$ cat src/rtl/hwpe_stream_burst_scheduler.sv
// Round-robin burst scheduler: one granted input owns the output stream for a full burst.
// Define HWPE_STREAM_BURST_SCHEDULER_PRIO_EN to give stream 0 fixed priority over the rotation.
module hwpe_stream_burst_scheduler #(
  parameter int NB_IN           = 4,
  parameter int DATA_WIDTH      = 32,
  parameter int BURST_CNT_WIDTH = 8
) (
  input  logic                             clk_i,
  input  logic                             rst_i,
  input  logic                             clear_i,
  input  logic                             enable_i,
  input  logic [BURST_CNT_WIDTH-1:0]       burst_len_i,
  input  logic [NB_IN-1:0]                 req_mask_i,
  input  logic [NB_IN-1:0]                 push_valid_i,
  input  logic [NB_IN*DATA_WIDTH-1:0]      push_data_i,
  input  logic [NB_IN*(DATA_WIDTH/8)-1:0]  push_strb_i,
  output logic [NB_IN-1:0]                 push_ready_o,
  output logic                             pop_valid_o,
  output logic [DATA_WIDTH-1:0]            pop_data_o,
  output logic [DATA_WIDTH/8-1:0]          pop_strb_o,
  input  logic                             pop_ready_i,
  output logic [NB_IN-1:0]                 grant_o,
  output logic                             busy_o,
  output logic                             burst_done_o,
  output logic                             state_o
);

  localparam int IDX_W  = (NB_IN > 1) ? $clog2(NB_IN) : 1;
  localparam int STRB_W = DATA_WIDTH / 8;

  // Stream handshake: a beat moves on a cycle where pop_valid_o and pop_ready_i are both high;
  // the granted push_ready_o mirrors pop_ready_i, all other inputs see ready low.
  typedef enum logic {
    IDLE  = 1'b0,
    BURST = 1'b1
  } state_t;

  state_t                     state_q, state_d;
  logic [NB_IN-1:0]           grant_q;
  logic [IDX_W-1:0]           gidx_q;
  logic [IDX_W-1:0]           ptr_q;
  logic [BURST_CNT_WIDTH-1:0] cnt_q;
  logic [BURST_CNT_WIDTH-1:0] len_q;
  logic                       done_q;

  logic [NB_IN-1:0]           req;
  logic                       win_found;
  logic [IDX_W-1:0]           win_idx;
  logic [IDX_W:0]             cand_sum;
  logic                       handshake;
  logic                       last_beat;
  logic                       grant_load;
  logic                       burst_end;

  assign req = push_valid_i & req_mask_i;

  // Scan upward from ptr+1 with wrap; the first requester wins.
  always_comb begin
    win_found = 1'b0;
    win_idx   = '0;
    cand_sum  = '0;
    for (int off = 1; off <= NB_IN; off++) begin
      cand_sum = {1'b0, ptr_q} + (IDX_W+1)'(off);
      if (cand_sum >= (IDX_W+1)'(NB_IN)) cand_sum = cand_sum - (IDX_W+1)'(NB_IN);
      if (!win_found && req[cand_sum[IDX_W-1:0]]) begin
        win_found = 1'b1;
        win_idx   = cand_sum[IDX_W-1:0];
      end
    end
`ifdef HWPE_STREAM_BURST_SCHEDULER_PRIO_EN
    if (req[0]) win_idx = '0;
`endif
  end

  // grant_q is zero outside BURST, so the mux and readys fall to zero in IDLE on their own.
  always_comb begin
    pop_valid_o = 1'b0;
    pop_data_o  = '0;
    pop_strb_o  = '0;
    for (int i = 0; i < NB_IN; i++) begin
      if (grant_q[i]) begin
        pop_valid_o = push_valid_i[i];
        pop_data_o  = push_data_i[i*DATA_WIDTH +: DATA_WIDTH];
        pop_strb_o  = push_strb_i[i*STRB_W +: STRB_W];
      end
    end
  end

  assign push_ready_o = grant_q & {NB_IN{pop_ready_i}};
  assign handshake    = pop_valid_o & pop_ready_i;
  // A latched length of 0 wraps to all-ones here, giving 2^BURST_CNT_WIDTH beats.
  assign last_beat    = (cnt_q == len_q - BURST_CNT_WIDTH'(1));

  always_comb begin
    state_d    = state_q;
    grant_load = 1'b0;
    burst_end  = 1'b0;
    case (state_q)
      IDLE: begin
        if (enable_i && win_found) begin
          state_d    = BURST;
          grant_load = 1'b1;
        end
      end
      BURST: begin
        if (handshake && last_beat) begin
          state_d   = IDLE;
          burst_end = 1'b1;
        end
      end
      default: state_d = IDLE;
    endcase
  end

  always_ff @(posedge clk_i) begin
    if (rst_i || clear_i) state_q <= IDLE;
    else                  state_q <= state_d;
  end

  always_ff @(posedge clk_i) begin
    if (rst_i || clear_i) begin
      grant_q <= '0;
      gidx_q  <= '0;
      cnt_q   <= '0;
      len_q   <= '0;
      ptr_q   <= IDX_W'(NB_IN-1);
      done_q  <= 1'b0;
    end else begin
      done_q <= burst_end;
      if (grant_load) begin
        grant_q <= {{(NB_IN-1){1'b0}}, 1'b1} << win_idx;
        gidx_q  <= win_idx;
        len_q   <= burst_len_i;
        cnt_q   <= '0;
      end else if (burst_end) begin
        grant_q <= '0;
        cnt_q   <= '0;
`ifdef HWPE_STREAM_BURST_SCHEDULER_PRIO_EN
        if (gidx_q != '0) ptr_q <= gidx_q;
`else
        ptr_q <= gidx_q;
`endif
      end else if (handshake) begin
        cnt_q <= cnt_q + BURST_CNT_WIDTH'(1);
      end
    end
  end

  assign grant_o      = grant_q;
  assign busy_o       = (state_q == BURST);
  assign burst_done_o = done_q;
  assign state_o      = (state_q == BURST);

endmodule

$ cat config.mk
export PLATFORM = ihp-sg13g2
export DESIGN_NAME = hwpe_stream_burst_scheduler
export DESIGN_NICKNAME = d
export VERILOG_FILES = /design/src/rtl/hwpe_stream_burst_scheduler.sv
export SDC_FILE = /design/constraint.sdc
export NUM_CORES = 1
export LEC_CHECK = 0
export ABC_AREA = 1
export BUFFER_PORTS_ARGS = -buffer_cell sg13g2_buf_4
export CORE_ASPECT_RATIO = 0.5
export CORE_MARGIN = 17
export CORE_UTILIZATION = 50
export DETAILED_ROUTE_END_ITERATION = 12
export GPL_TIMING_DRIVEN = 0
export PLACE_DENSITY_LB_ADDON = 0.3
export SLEW_MARGIN = 10
export SYNTH_ARGS = -nofsm -noshare
export SYNTH_HDL_FRONTEND = slang
export SYNTH_SLANG_ARGS = --single-unit
$ cat constraint.sdc
create_clock -name clk_i -period 4.3 [get_ports clk_i]
set_clock_uncertainty 0.2 [all_clocks]
set_input_delay 0.215 -clock clk_i [delete_from_list [all_inputs] [get_ports clk_i]]
set_output_delay 0.215 -clock clk_i [all_outputs]
set_load 0.1 [all_outputs]
Word level (Yosys, flattened, before mapping)
Cells that the tools add are included.

Flip-flop bits (word level): 26.

Eq/ne operators: 1. Shifts and indexed selects: 1. Mux-type cells: 40. Bitwise logic cells: 5. Reduce and logical (&&, ||, !) cells: 12. Add/sub/neg operators: 10. Magnitude comparators: 8.

Operators with widths (count): $mux 32 (4); $mux 4 (6); $mux 1 (17); $mux 2 (8); $ge 3x3->1 const B (4); $lt 2x3->1 const B (4); $add 8x1->8 const B (1); $and 4x4->4 (2); $bmux 1 s2 (4); $eq 8x8->1 (1); $sub 2x1->2 const B (4); $sub 8x1->8 const B (1); $add 2x2->3 const B (2); $logic_and 1x1->1 (5); $shl 1x2->4 const A (1); $add 2x1->3 const B (1); $add 2x3->3 const B (1); $logic_not 1->1 (3); $reduce_or 3->1 (1); $not 1->1 (2); $pmux 1 s2 (1); $reduce_and 2->1 (1); $reduce_bool 2->1 (1); $and 1x1->1 (1); $logic_or 1x1->1 (1).

Depth between registers and ports, before layout
Gate-level depths: netlist (run 1).

Depth after elaboration: 20. Gate-level depth with buffers: 14.

Worst setup path after synthesis (run 1)
Ideal clock, no wire load.

Path type: register to register. Start point: register grant_q[3] (netlist: grant_o[3]). End point: register cnt_q[4]. Slack: 1.772 ns. Period minus slack after synthesis: 2.528 ns. Stages on the path, launching flop included: 11. Path buffers: 3. Required time: 3.977 ns. Data arrival time: 2.205 ns. Cell sequence: dfrbpq_1 -> buf_1 -> inv_1 -> o21ai_1 -> nand2_2 -> nor2_2 -> nand3_1 -> buf_4 -> nand3_1 -> buf_8 -> a21oi_2.

Cells in the longest elaborated chain, start to end: 6.

RTL lines: from (decl) (line 39) `logic [NB_IN-1:0] grant_q;`; from (signal assigned) (line 131) `grant_q <= {{(NB_IN-1){1'b0}}, 1'b1} << win_idx;`; $mux 1 * (line 81) `if (grant_q[i]) begin`; named net pop_valid_o (line 18) `output logic pop_valid_o,`; $and 1x1->1 * (line 90) `assign handshake = pop_valid_o & pop_ready_i;`; $logic_and 1x1->1 (line 106) `if (handshake && last_beat) begin`; $mux 1 (line 106); $mux 1 (line 98) `case (state_q)`; $reduce_or 3->1 (no line); to (signal assigned) (line 144) `cnt_q <= cnt_q + BURST_CNT_WIDTH'(1);`; to (decl) (line 42) `logic [BURST_CNT_WIDTH-1:0] cnt_q;`.

The timed path passes the listed nets; every way through them passes the cells marked *. A chain may end at the register's enable or synchronous reset.

Worst setup path in the final report (run 1)
Start point: register ptr_q[0]. End point: register grant_q[3] (netlist: grant_o[3]).

Cells in the longest elaborated chain, start to end: 19.

RTL lines: from (decl) (line 41) `logic [IDX_W-1:0] ptr_q;`; from (signal assigned) (line 126) `ptr_q <= IDX_W'(NB_IN-1);`; from (signal assigned) (line 141) `ptr_q <= gidx_q;`; $add 2x1->3 (line 63) `cand_sum = {1'b0, ptr_q} + (IDX_W+1)'(off);`; $ge 3x3->1 or $sub 2x1->2 (tied branches) (line 64) `if (cand_sum >= (IDX_W+1)'(NB_IN)) cand_sum = cand_sum - (IDX_W+1)'(NB_IN);`; $mux 2 (line 64); $bmux 1 s2 (line 65) `if (!win_found && req[cand_sum[IDX_W-1:0]]) begin`; $mux 1 (implied by the code) (line 65); $mux 1 (line 65); $logic_not 1->1 (line 65); $logic_and 1x1->1 (line 65); (+3 left out); $mux 1 (line 65); $logic_not 1->1 (line 65); $logic_and 1x1->1 (line 65); $mux 1 (line 65); $logic_and 1x1->1 (line 100) `if (enable_i && win_found) begin`; $mux 1 (line 100); $mux 1 (line 98); $mux 4 or $reduce_bool 2->1 (tied branches).

Parallel ways exist; a longest one is shown, timed or not. The select of a mux whose other input is x is not followed.

==> results of run 1 <==
-- flip-flops by register name (all words and copies together) (netlist names) --
register and flops:
grant_o 4, len_q 8, busy_o 1, ptr_q 2, cnt_q 8, burst_done_o 1, gidx_q 2
-- path summary, 6_finish.rpt --
check	endpoint	slack, ns	depth (start not counted)
setup / recovery	grant_o[3]	2.24	13
hold / removal	len_q[0]	0.08	3
setup reg to reg	grant_o[3]	2.24	13
hold reg to reg	gidx_q[1]	0.11	2
-- routing by layer --
layer   up-vias  share of wire  GRT usage
Metal1     2118              -          -
Metal2     1957           0.48      0.351
Metal3      194           0.47      0.228
Metal4        3          0.053    0.00612
Metal5        -        0.00076          0
-- critical path: stages, from the launching register on --
cell	delay, ns
dfrbpq_1	0.20
buf_8	0.08
buf_1	0.18
inv_1	0.10
nand3_1	0.08
o21ai_1	0.10
nor2b_1	0.16
nand2b_1	0.13
nand3_1	0.08
buf_8	0.09
buf_8	0.07
buf_1	0.19
nand4_1	0.19
nand2_1	0.08
-- kinds of logic after synthesis --
group                  after synthesis
AND/OR/NAND/NOR                    198
AO/OA/AOI/OAI                      143
buffers and inverters              103
flip-flops                          26
XOR/XNOR                            13
other                                1
-- stage by stage --
stage	utilization	hold WS (ns)	area, sq um	total power [mW]
floorplan	-	0.0755	5470	0.463
global placement	0.867	0.0864	8550	0.580
detailed placement	0.888	0.101	8760	0.589
CTS	0.901	0.0706	8890	0.735
global route	0.901	0.0791	8890	0.761
finish	0.901	0.0761	8890	0.737
-- area by class of cell --
type,count,area (sq um)
Sequential cell,26,1270
Clock inverter,2,10.9
Clock buffer,5,118
Tie cell,26,189
Inverter,68,376
Fill cell,327,976
Timing Repair Buffer,241,3290
Multi-Input combinational cell,354,3270
Buffer,35,361
-- Yosys cell counts (5+ instances only) --
master	n	area [sq um]
nor3_1	5	45.4
nand4_1	5	54.4
xnor2_1	11	160
o21ai_1	15	136
nand3_1	17	154
buf_8	6	142
nor2_1	19	138
a21o_1	36	457
inv_1	65	354
nand2_1	132	958
a21oi_1	52	472
dfrbpq_1	26	1270
a22oi_1	36	391
buf_1	27	196
nor2_2	7	76.2
-- power breakdown --
part           switching, mW  internal, mW  total [mW]
Clock                 0.0600        0.0873       0.147
Sequential           0.00306         0.331       0.334
Combinational          0.137         0.118       0.256
==> tab_implementation.tex, run 1 <==
\begin{tabular}{lr}
\hline
Metric & Value \\
\hline
\multicolumn{2}{l}{\textbf{Setup path}} \\
Critical Path Source & ptr\_q[0] \\
Worst reg2reg path startpoint & ptr\_q[0] \\
Nature of the critical path startpoint & register \\
CP max FO & 8 \\
Required time of the worst setup path & 4.12 ns \\
Type of the worst setup path & register to register \\
Critical path endpoint category & register \\
Critical path data arrival time & 1.88 ns \\
\multicolumn{2}{l}{\textbf{Finish}} \\
Total inserted antenna cells & 0 \\
Post-synthesis to final-layout area growth & 68.0\% \\
Highest-count cells in the layout ignoring fill and taps & 213 x buf\_4, 132 x nand2\_1, 67 x inv\_1 \\
Final Net Count & between 900 and 1000 \\
Most common cell after layout, fill and taps aside & buf\_4 \\
Fraction of layout instances using a drive strength above 1 & 0.325 \\
Final standard cell count with taps included and fillers excluded & 757 \\
\multicolumn{2}{l}{\textbf{Clocking}} \\
Cts repair resizes & 0 \\
Total number of H-tree levels & 2 \\
Clock insertion delay at the later pin of the skew report & 0.14 ns \\
Clock Sinks & 26 \\
Hold buffer count at cts & 0 \\
Clock-pin slew on the worst setup and hold paths & approximately 0.030 ns \\
Maximum clock path buffer count & 2 \\
CTS tree & built \\
Setup fix buffers added after clock tree synthesis & 0 \\
TritonCTS Buffers & 5 \\
Root buffer cell & buf\_8 \\
\multicolumn{2}{l}{\textbf{GRT}} \\
Number of antenna violations at the first check in global routing & 0 \\
Via count of the first global-routing pass & approximately 4000 \\
Global route overflow & 0 \\
GRT Resource Usage Total & 0.142 \\
Pin count of the biggest net entering global routing & 9 \\
Wire length of the first global-routing pass & around 30000 um \\
\multicolumn{2}{l}{\textbf{Die}} \\
Core region area & 9860 sq um \\
Area of the die & 19200 sq um \\
Horizontal die dimension & 179 um \\
Row count & 18 \\
Tapcells inserted & 0 \\
Total I/O pin count & about 210 \\
Initial core utilization & 0.536 \\
Die H & 107 um \\
\multicolumn{2}{l}{\textbf{Run}} \\
Number of max-cap violations & 0 \\
\multicolumn{2}{l}{\textbf{STA}} \\
Slew @ Worst Pin & 0.215 ns \\
Final count of pins violating max slew & 0 \\
RSZ-0062 raised after global routing & no \\
Count of endpoints failing setup in the final report & 0 \\
Shortest clock period the worst path allows after layout & approximately 2.1 ns \\
Least setup slack across all paths after layout & 2.24 ns \\
Pins over their fanout limit & 0 \\
Final sum of negative setup slack & 0 ns \\
Max Clock Freq & 486 MHz \\
Final period util & 0.479 \\
Count of endpoints failing hold in the final timing report & 0 \\
Worst max-slew margin expressed relative to the limit & 0.914 \\
\multicolumn{2}{l}{\textbf{Route}} \\
Detailed Route WL & 21000 um \\
Metal2 routed wirelength after detailed routing & a little over 10000 um \\
Number of DRC violations after detailed routing & 0 \\
Routed vias/inst & 5.64 \\
Total number of vias & 4272 \\
Routed length on Metal4 & 1120 um \\
Length of routed Metal3 wiring & 9790 um \\
Routed wire length per instance & 27.7 um \\
DRC marker count from the first detailed-route iteration & 260 \\
Drt first pass iters & 4 \\
Post-route ant nets & 0 \\
\multicolumn{2}{l}{\textbf{Min path}} \\
Min-Delay Startpoint & burst\_len\_i[0] \\
Tightest Hold Check Type & primary input to register \\
\multicolumn{2}{l}{\textbf{Placed design}} \\
IO Port Bufs & about 210 \\
Final weighted congestion in routability-driven placement & 0.481 \\
Post-DP HPWL & 18700 um \\
Post-place setup slack & 2.33 ns \\
Total placed cells including tap cells & 750 \\
\multicolumn{2}{l}{\textbf{Yosys}} \\
Flip-flop and latch count after synthesis & 26 \\
Synth Cell Area & about 5300 sq um \\
Synthesized-area fraction occupied by ao, oa, aoi and oai cells & 0.286 \\
Simple-gate area share of the yosys netlist & 0.296 \\
Post-synthesis sequential area ratio & 0.241 \\
Syn. warnings & 1 \\
Yosys cell types & 27 \\
Post-Syn Area per Cell & roughly 11 sq um \\
Cells after synthesis & 484 \\
Mux contribution to synthesized area & 0 \\
Dominant combinational cell family by area after synthesis & simple AND/OR/NAND/NOR gates \\
Leading register cell type out of synthesis & dfrbpq\_1 \\
Area share of xor/xnor cells in the synthesized design & 0.0357 \\
\multicolumn{2}{l}{\textbf{Run status}} \\
Result of the run & completed \\
\multicolumn{2}{l}{\textbf{Power}} \\
P per Cell Area & 83.0 nW/um\^{}2 \\
Leakage power figure & between 150 and 200 nW \\
Largest vdd supply drop & 0.00139 V \\
\hline
\end{tabular}
No activity file was read; power rests on OpenSTA's default activity.
==> run 2: changes to the inputs <==
- ABC_AREA: 1 -> 0
- CORE_UTILIZATION: 50 -> 43
- clock period: 4.3 -> 2 ns (I/O delays scaled with it)
==> tab_implementation.tex, run 2 <==
\begin{tabular}{lr}
\hline
Metric & Value \\
\hline
\multicolumn{2}{l}{\textbf{Run status}} \\
Result of the run & completed \\
\multicolumn{2}{l}{\textbf{Placed design}} \\
Post-DP HPWL & 16900 um (-9.9\%) \\
Placed standard-cell area & 7940 sq um (-9.3\%) \\
Final weighted congestion in routability-driven placement & 0.543 (+13\%) \\
Total placed cells including tap cells & 650 (-13\%) \\
IO Port Bufs & 212 (unchanged) \\
\multicolumn{2}{l}{\textbf{Setup path}} \\
Setup slack of the most critical reg-to-reg path & 0.11 ns (-2.13 ns) \\
Type of the worst setup path & register to register \\
Worst R2R Path Depth & 10 (-3) \\
Critical path endpoint category & register \\
Nature of the critical path startpoint & register \\
Worst flop-to-flop path endpoint & cnt\_q[2] \\
CP max FO & 8 (unchanged) \\
Worst reg2reg path startpoint & grant\_o[0] \\
Critical path data arrival time & 1.71 ns (-0.17 ns) \\
Required time of the worst setup path & 1.82 ns (-2.30 ns) \\
\multicolumn{2}{l}{\textbf{Die}} \\
Horizontal die dimension & 178 um (-0.68\%) \\
Row count & 18 (unchanged) \\
Initial core utilization & 0.458 (-0.0782) \\
Tapcells inserted & 0 (unchanged) \\
Area of the die & 18900 sq um (-1.2\%) \\
Core region area & 9770 sq um (-0.99\%) \\
Total I/O pin count & 213 (unchanged) \\
Die H & 106 um (-0.57\%) \\
\multicolumn{2}{l}{\textbf{STA}} \\
Max Clock Freq & 528 MHz (+8.8\%) \\
RSZ-0062 raised after global routing & yes \\
Final count of pins violating max slew & 0 (unchanged) \\
Count of endpoints failing setup in the final report & 0 (unchanged) \\
Count of endpoints failing hold in the final timing report & 0 (unchanged) \\
Slew @ Worst Pin & 0.332 ns (+0.118 ns) \\
Shortest clock period the worst path allows after layout & 1.89 ns (-0.166 ns) \\
Final sum of negative setup slack & 0 ns (unchanged) \\
Pins over their fanout limit & 0 (unchanged) \\
Final period util & 0.947 (+0.468) \\
Worst max-slew margin expressed relative to the limit & 0.868 (-0.0469) \\
\multicolumn{2}{l}{\textbf{Route}} \\
Total number of vias & 3756 (-12\%) \\
Drt first pass iters & 4 (unchanged) \\
Number of DRC violations after detailed routing & 0 (unchanged) \\
DRC marker count from the first detailed-route iteration & 246 (-5.4\%) \\
Routed wire length per instance & 28.3 um (+2.1\%) \\
Post-route ant nets & 0 (unchanged) \\
Routed length on Metal4 & 857 um (-23\%) \\
Routed vias/inst & 5.63 (-0.22\%) \\
Detailed Route WL & 18900 um (-10\%) \\
Metal2 routed wirelength after detailed routing & 9280 um (-7.9\%) \\
Length of routed Metal3 wiring & 8750 um (-11\%) \\
\multicolumn{2}{l}{\textbf{Finish}} \\
Post-synthesis to final-layout area growth & 84.1\% \\
Most common cell after layout, fill and taps aside & buf\_4 \\
Fraction of layout instances using a drive strength above 1 & 0.340 (+0.0154) \\
Total inserted antenna cells & 0 (unchanged) \\
Final standard cell count with taps included and fillers excluded & 667 (-12\%) \\
Highest-count cells in the layout ignoring fill and taps & 212 x buf\_4, 62 x nand2\_1, 54 x buf\_1 \\
Final Net Count & 832 (-9.8\%) \\
Final Cell Area & 8230 sq um (-7.4\%) \\
Finished Core Util & 0.843 (-0.0580) \\
\multicolumn{2}{l}{\textbf{Run}} \\
Number of max-cap violations & 0 (unchanged) \\
\multicolumn{2}{l}{\textbf{Min path}} \\
Tightest Hold Check Type & primary input to register \\
Hold path depth & 3 (unchanged) \\
Min-Delay Endpoint & ptr\_q[0] \\
Min-Delay Startpoint & clear\_i \\
\multicolumn{2}{l}{\textbf{Yosys}} \\
Flip-flop and latch count after synthesis & 26 (unchanged) \\
Largest cells by area after synthesis & dfrbpq\_1 28\%, a21oi\_1 10\%, nand2\_1 10\%, o21ai\_1 9.5\%, a22oi\_1 9.2\% \\
Post-Syn Area per Cell & 11.6 sq um (+6.3\%) \\
Largest area contributor in the netlist & dfrbpq\_1 \\
Cells after synthesis & 385 (-20\%) \\
Top cells by instance count after synthesis & 62 x nand2\_1, 54 x nor2\_1, 50 x a21oi\_1, 47 x o21ai\_1, 38 x a22oi\_1 \\
Area fraction of the dominant cell type after synthesis & 0.285 (+0.0440) \\
Area share of xor/xnor cells in the synthesized design & 0.0487 (+0.0130) \\
Syn. warnings & 1 (unchanged) \\
Dominant combinational cell family by area after synthesis & compound AO/OA/AOI/OAI gates \\
Synth Cell Area & 4470 sq um (-15\%) \\
Synthesized-area fraction occupied by ao, oa, aoi and oai cells & 0.311 (+0.0251) \\
Simple-gate area share of the yosys netlist & 0.286 (-0.0104) \\
Leading register cell type out of synthesis & dfrbpq\_1 \\
Post-synthesis sequential area ratio & 0.285 (+0.0440) \\
Most instantiated library cell after synthesis & nand2\_1 \\
Yosys cell types & 27 (unchanged) \\
Mux contribution to synthesized area & 0.00406 (+0.00406) \\
\multicolumn{2}{l}{\textbf{Clocking}} \\
Clock Sinks & 26 (unchanged) \\
Clock-pin slew on the worst setup and hold paths & 0.03 ns (about the same) \\
Maximum clock path buffer count & 2 (unchanged) \\
Clock insertion delay at the later pin of the skew report & 0.14 ns (about the same) \\
Root buffer cell & buf\_8 \\
CTS tree & built \\
Total number of H-tree levels & 2 (unchanged) \\
TritonCTS Buffers & 5 (unchanged) \\
\multicolumn{2}{l}{\textbf{GRT}} \\
GRT Resource Usage Total & 0.132 (-0.0102) \\
Pin count of the biggest net entering global routing & 9 (unchanged) \\
Highest-utilization routing layer at the global route stage & Metal2 \\
Wire length of the first global-routing pass & 27800 um (-8.5\%) \\
Metal3 track demand over resource in global routing & 0.211 (-0.0174) \\
Metal4 Usage GRT & 0.00124 (-0.00488) \\
Via count of the first global-routing pass & 3597 (-11\%) \\
Metal2 layer usage reported by global route & 0.332 (-0.0194) \\
Global route overflow & 0 (unchanged) \\
Number of antenna violations at the first check in global routing & 0 (unchanged) \\
\multicolumn{2}{l}{\textbf{Power}} \\
Combinational fraction of design power & 0.326 (-0.021) \\
Clk network pwr share & 0.202 (+0.002) \\
Leakage power figure & 170 nW (+6.0\%) \\
Register share of total power & 0.471 (+0.018) \\
Cell-internal power & 1.14 mW (+110\%) \\
Total net switching power & 379 uW (+89\%) \\
Largest vdd supply drop & 0.00202 V (+45\%) \\
Switching share of power & 0.250 (-0.0214) \\
P per Cell Area & 184 nW/um\^{}2 (+120\%) \\
\hline
\end{tabular}
## run 2: cell types whose count changed after synthesis, sizes merged, moves of 7 or more
| cell | delta |
|---|---|
| a21o | -35 |
| inv | -58 |
| nand3 | -8 |
| nand2 | -74 |
| or2 | +7 |
| o21ai | +32 |
| nor2 | +28 |
## run 2: final cells by class
class / count / area [sq um]
clock inverter: 2 / 10.9
timing repair buffer: 250 / 3430
multi-input combinational: 319 / 2920
fill: 433 / 1530
clock buffer: 5 / 118
inverter: 10 / 54.4
buffer: 29 / 229
sequential: 26 / 1280
tie: 26 / 189
## run 2: cell families after synthesis
logic type	Yosys count
other	1
muxes	1
AOI/OAI and AO/OA	142
and+or+nand+nor	161
xor gates and xnor gates	15
buffers and inverters	39
DFF	26
## run 2: stage by stage
stage	total power [mW]	hold WS [ns]	setup WS, ns
4_1_cts	1.52	0.00847	0.00675
5_1_grt	1.57	0.0127	0.000909
3_5_place_dp	1.20	0.0734	-0.112
2_1_floorplan	0.941	0.00576	0.00206
3_3_place_gp	1.18	0.0711	0.240
6_report	1.51	0.0181	0.107
## run 2: layer usage
metal   vias to the layer above  part of all wire
Metal4                        0             0.045
Metal1                     1908                 -
Metal5                        -                 0
Metal2                     1716              0.49
Metal3                      132              0.46
## run 2: critical path: stages (launching register included)
cell and delay, ns:
dfrbpq_2 0.19, nor2b_2 0.11, buf_8 0.08, buf_2 0.11, a221oi_1 0.12, or3_1 0.21, or4_1 0.24, o21ai_1 0.18
buf_2 0.14, buf_2 0.12, nor2_1 0.07
## run 2: worst max path at each step
stage | to | cells after the start | from
after global placement | grant_o[0] | 8 | grant_o[0]
final | cnt_q[2] | 10 | grant_o[0]
after detailed placement | cnt_q[7] | 10 | grant_o[0]
after global routing | grant_o[1] | 10 | grant_o[0]
after CTS | cnt_q[2] | 10 | grant_o[0]
after floorplan | pop_data_o[10] | 4 | grant_o[2]
## run 2: power by group through the flow
stage	Combinational [mW]	Sequential, mW	Clock, mW
after floorplan	0.213	0.728	0
after global routing	0.520	0.714	0.334
after detailed placement	0.478	0.720	0
final	0.494	0.714	0.306
after global placement	0.464	0.720	0
after CTS	0.490	0.714	0.314
## run 2: what timing repair did
| item | CTS | global route |
|---|---|---|
| hold endpoints to repair | 8 | 0 |
| setup buffers | 1 | 1 |
| resized for setup | 1 | 3 |
| hold buffers | 8 | 0 |
| endpoints found under the setup margin | 8 | 9 |
| pin swaps | 1 | 3 |
==> run 3: changes to the inputs <==
--- a/constraint.sdc
+++ b/constraint.sdc
@@ -3,3 +3,3 @@
 set_input_delay 0.1 -clock clk_i [delete_from_list [all_inputs] [get_ports clk_i]]
 set_output_delay 0.1 -clock clk_i [all_outputs]
-set_load 0.1 [all_outputs]
+set_load 0.05 [all_outputs]
==> tab_implementation.tex, run 3 (synthesized netlist as in run 2, its figures left out) <==
\begin{tabular}{lr}
\hline
Metric & Value \\
\hline
\multicolumn{2}{l}{\textbf{GRT}} \\
Pin count of the biggest net entering global routing & 9 (unchanged) \\
Global route overflow & 0 (unchanged) \\
GRT Resource Usage Total & 0.129 (-0.00298) \\
Number of antenna violations at the first check in global routing & 0 (unchanged) \\
Wire length of the first global-routing pass & 27200 um (-2.0\%) \\
Via count of the first global-routing pass & 3528 (-1.9\%) \\
\multicolumn{2}{l}{\textbf{Finish}} \\
Fraction of layout instances using a drive strength above 1 & 0.339 (-0.00150) \\
Total inserted antenna cells & 0 (unchanged) \\
Final standard cell count with taps included and fillers excluded & 667 (unchanged) \\
Finished Core Util & 0.843 (about the same) \\
Highest-count cells in the layout ignoring fill and taps & 212 x buf\_4, 62 x nand2\_1, 54 x nor2\_1 \\
Most common cell after layout, fill and taps aside & buf\_4 \\
Post-synthesis to final-layout area growth & 84.0\% (about the same) \\
Final Net Count & 832 (unchanged) \\
\multicolumn{2}{l}{\textbf{Clocking}} \\
Total number of H-tree levels & 2 (unchanged) \\
TritonCTS Buffers & 5 (unchanged) \\
Maximum clock path buffer count & 2 (unchanged) \\
Clock insertion delay at the later pin of the skew report & 0.14 ns (about the same) \\
CTS tree & built \\
Clock-pin slew on the worst setup and hold paths & 0.03 ns (about the same) \\
Root buffer cell & buf\_8 \\
Clock Sinks & 26 (unchanged) \\
\multicolumn{2}{l}{\textbf{Min path}} \\
Min-Delay Startpoint & clear\_i \\
Hold path depth & 3 (unchanged) \\
Min-Delay Endpoint & ptr\_q[1] \\
Tightest Hold Check Type & primary input to register \\
\multicolumn{2}{l}{\textbf{Route}} \\
Routed wire length per instance & 28.7 um (+1.3\%) \\
Number of DRC violations after detailed routing & 0 (unchanged) \\
Total number of vias & 3917 (+4.3\%) \\
DRC marker count from the first detailed-route iteration & 364 (+48\%) \\
Post-route ant nets & 0 (unchanged) \\
Drt first pass iters & 5 (+1) \\
Routed vias/inst & 5.87 (+4.3\%) \\
Detailed Route WL & 19100 um (+1.3\%) \\
\multicolumn{2}{l}{\textbf{Die}} \\
Initial core utilization & 0.458 (unchanged) \\
Die H & 106 um (unchanged) \\
Core region area & 9770 sq um (unchanged) \\
Total I/O pin count & 213 (unchanged) \\
Area of the die & 18900 sq um (unchanged) \\
Tapcells inserted & 0 (unchanged) \\
Row count & 18 (unchanged) \\
Horizontal die dimension & 178 um (unchanged) \\
\multicolumn{2}{l}{\textbf{STA}} \\
Pins over their fanout limit & 0 (unchanged) \\
Final sum of negative setup slack & 0 ns (unchanged) \\
Final period util & 0.954 (+0.00709) \\
Count of endpoints failing setup in the final report & 0 (unchanged) \\
Max Clock Freq & 524 MHz (-0.74\%) \\
Least setup slack across all paths after layout & 0.0928 ns (-0.0142 ns) \\
Shortest clock period the worst path allows after layout & 1.91 ns (+0.0142 ns) \\
Worst max-slew margin expressed relative to the limit & 0.879 (+0.0112) \\
RSZ-0062 raised after global routing & yes \\
Slew @ Worst Pin & 0.304 ns (-0.0281 ns) \\
Final count of pins violating max slew & 0 (unchanged) \\
Count of endpoints failing hold in the final timing report & 0 (unchanged) \\
\multicolumn{2}{l}{\textbf{Placed design}} \\
Total placed cells including tap cells & 650 (unchanged) \\
IO Port Bufs & 212 (unchanged) \\
Post-place setup slack & -0.132 ns (-0.0193 ns) \\
Post-DP HPWL & 16800 um (-0.22\%) \\
Final weighted congestion in routability-driven placement & 0.514 (-5.3\%) \\
\multicolumn{2}{l}{\textbf{Setup path}} \\
Type of the worst setup path & register to register \\
CP Buf/Inv Count & 4 (unchanged) \\
Worst R2R Path Depth & 10 (unchanged) \\
Worst flop-to-flop path endpoint & grant\_o[1] \\
Worst reg2reg path startpoint & grant\_o[0] \\
Critical path data arrival time & 1.73 ns (+0.02 ns) \\
Slowest library cell on the worst path & or4\_1 \\
Critical path endpoint category & register \\
CP max FO & 8 (unchanged) \\
Most prevalent standard cell on the critical path & buf\_2 \\
Nature of the critical path startpoint & register \\
Required time of the worst setup path & 1.83 ns (about the same) \\
CP Cell Sequence & nor2b\_2 > buf\_8 > buf\_2 > a221oi\_1 > or3\_1 > or4\_1 > o21ai\_1 > buf\_2 > buf\_2 > o21ai\_1 \\
Setup slack of the most critical reg-to-reg path & 0.09 ns (about the same) \\
Category of cells accounting for the largest share of critical-path delay & simple AND/OR/NAND/NOR gates \\
Critical path's largest stage delay & 0.26 ns (+0.02 ns) \\
\multicolumn{2}{l}{\textbf{Run}} \\
Number of max-cap violations & 0 (unchanged) \\
\multicolumn{2}{l}{\textbf{Power}} \\
Largest vdd supply drop & 0.00350 V (+74\%) \\
Leakage power figure & 172 nW (+1.1\%) \\
P per Cell Area & 177 nW/um\^{}2 (-3.9\%) \\
\multicolumn{2}{l}{\textbf{Run status}} \\
Result of the run & completed \\
\hline
\end{tabular}
-- run 3: layout make-up --
class                           instances  area (sq um)
Buffer                                 29           229
Clock buffer                            5           118
Clock inverter                          2          10.9
Fill cell                             422          1540
Inverter                               10          54.4
Multi-Input combinational cell        319          2920
Sequential cell                        26          1270
Tie cell                               26           189
Timing Repair Buffer                  250          3430
-- run 3: layer usage --
metal | global-route usage | routed length, um | vias up
Metal5 | 0 | 0 | -
Metal4 | 0 | 1030 | 0
Metal3 | 0.196 | 8470 | 191
Metal2 | 0.339 | 9640 | 1815
Metal1 | - | - | 1911
-- run 3: repair_timing --
| item | in CTS | in global routing |
|---|---|---|
| setup buffers | 2 | 0 |
| pin swaps | 2 | 1 |
| hold buffers | 8 | 0 |
| endpoints found under the setup margin | 8 | 16 |
| hold endpoints to repair | 8 | 0 |
| gates resized for setup | 0 | 6 |
| cloned | 0 | 0 |
-- run 3: worst max-delay path by stage --
stage	startpoint	endpoint	slack [ns]	cells after the start
after floorplan	grant_o[0]	grant_o[0]	0.21	8
after global placement	grant_o[0]	grant_o[0]	0.26	8
after detailed placement	grant_o[0]	cnt_q[6]	-0.13	10
after CTS	grant_o[0]	cnt_q[6]	0.009	10
after global routing	grant_o[0]	grant_o[1]	-0.008	10
final	grant_o[0]	grant_o[1]	0.09	10
-- run 3: where the power goes --
group          total [mW]  internal (mW)  switching (mW)
registers           0.714          0.708         0.00513
clock network       0.313          0.188           0.126
logic               0.427          0.238           0.190
total                1.45           1.13           0.320
-- run 3: per-stage QoR --
stage	total power [mW]	cell area (sq um)	hold slack (ns)
5_1_grt	1.50	8230	0.0220
3_3_place_gp	1.11	7730	0.0713
2_1_floorplan	0.872	4650	0.00576
6_report	1.45	8230	0.0151
4_1_cts	1.45	8210	0.00836
3_5_place_dp	1.13	7930	0.0768
-- run 3: worst min-delay path: stages --
cell	delay, ns
buf_4	0.07
nor2_1	0.08
nand3_1	0.05
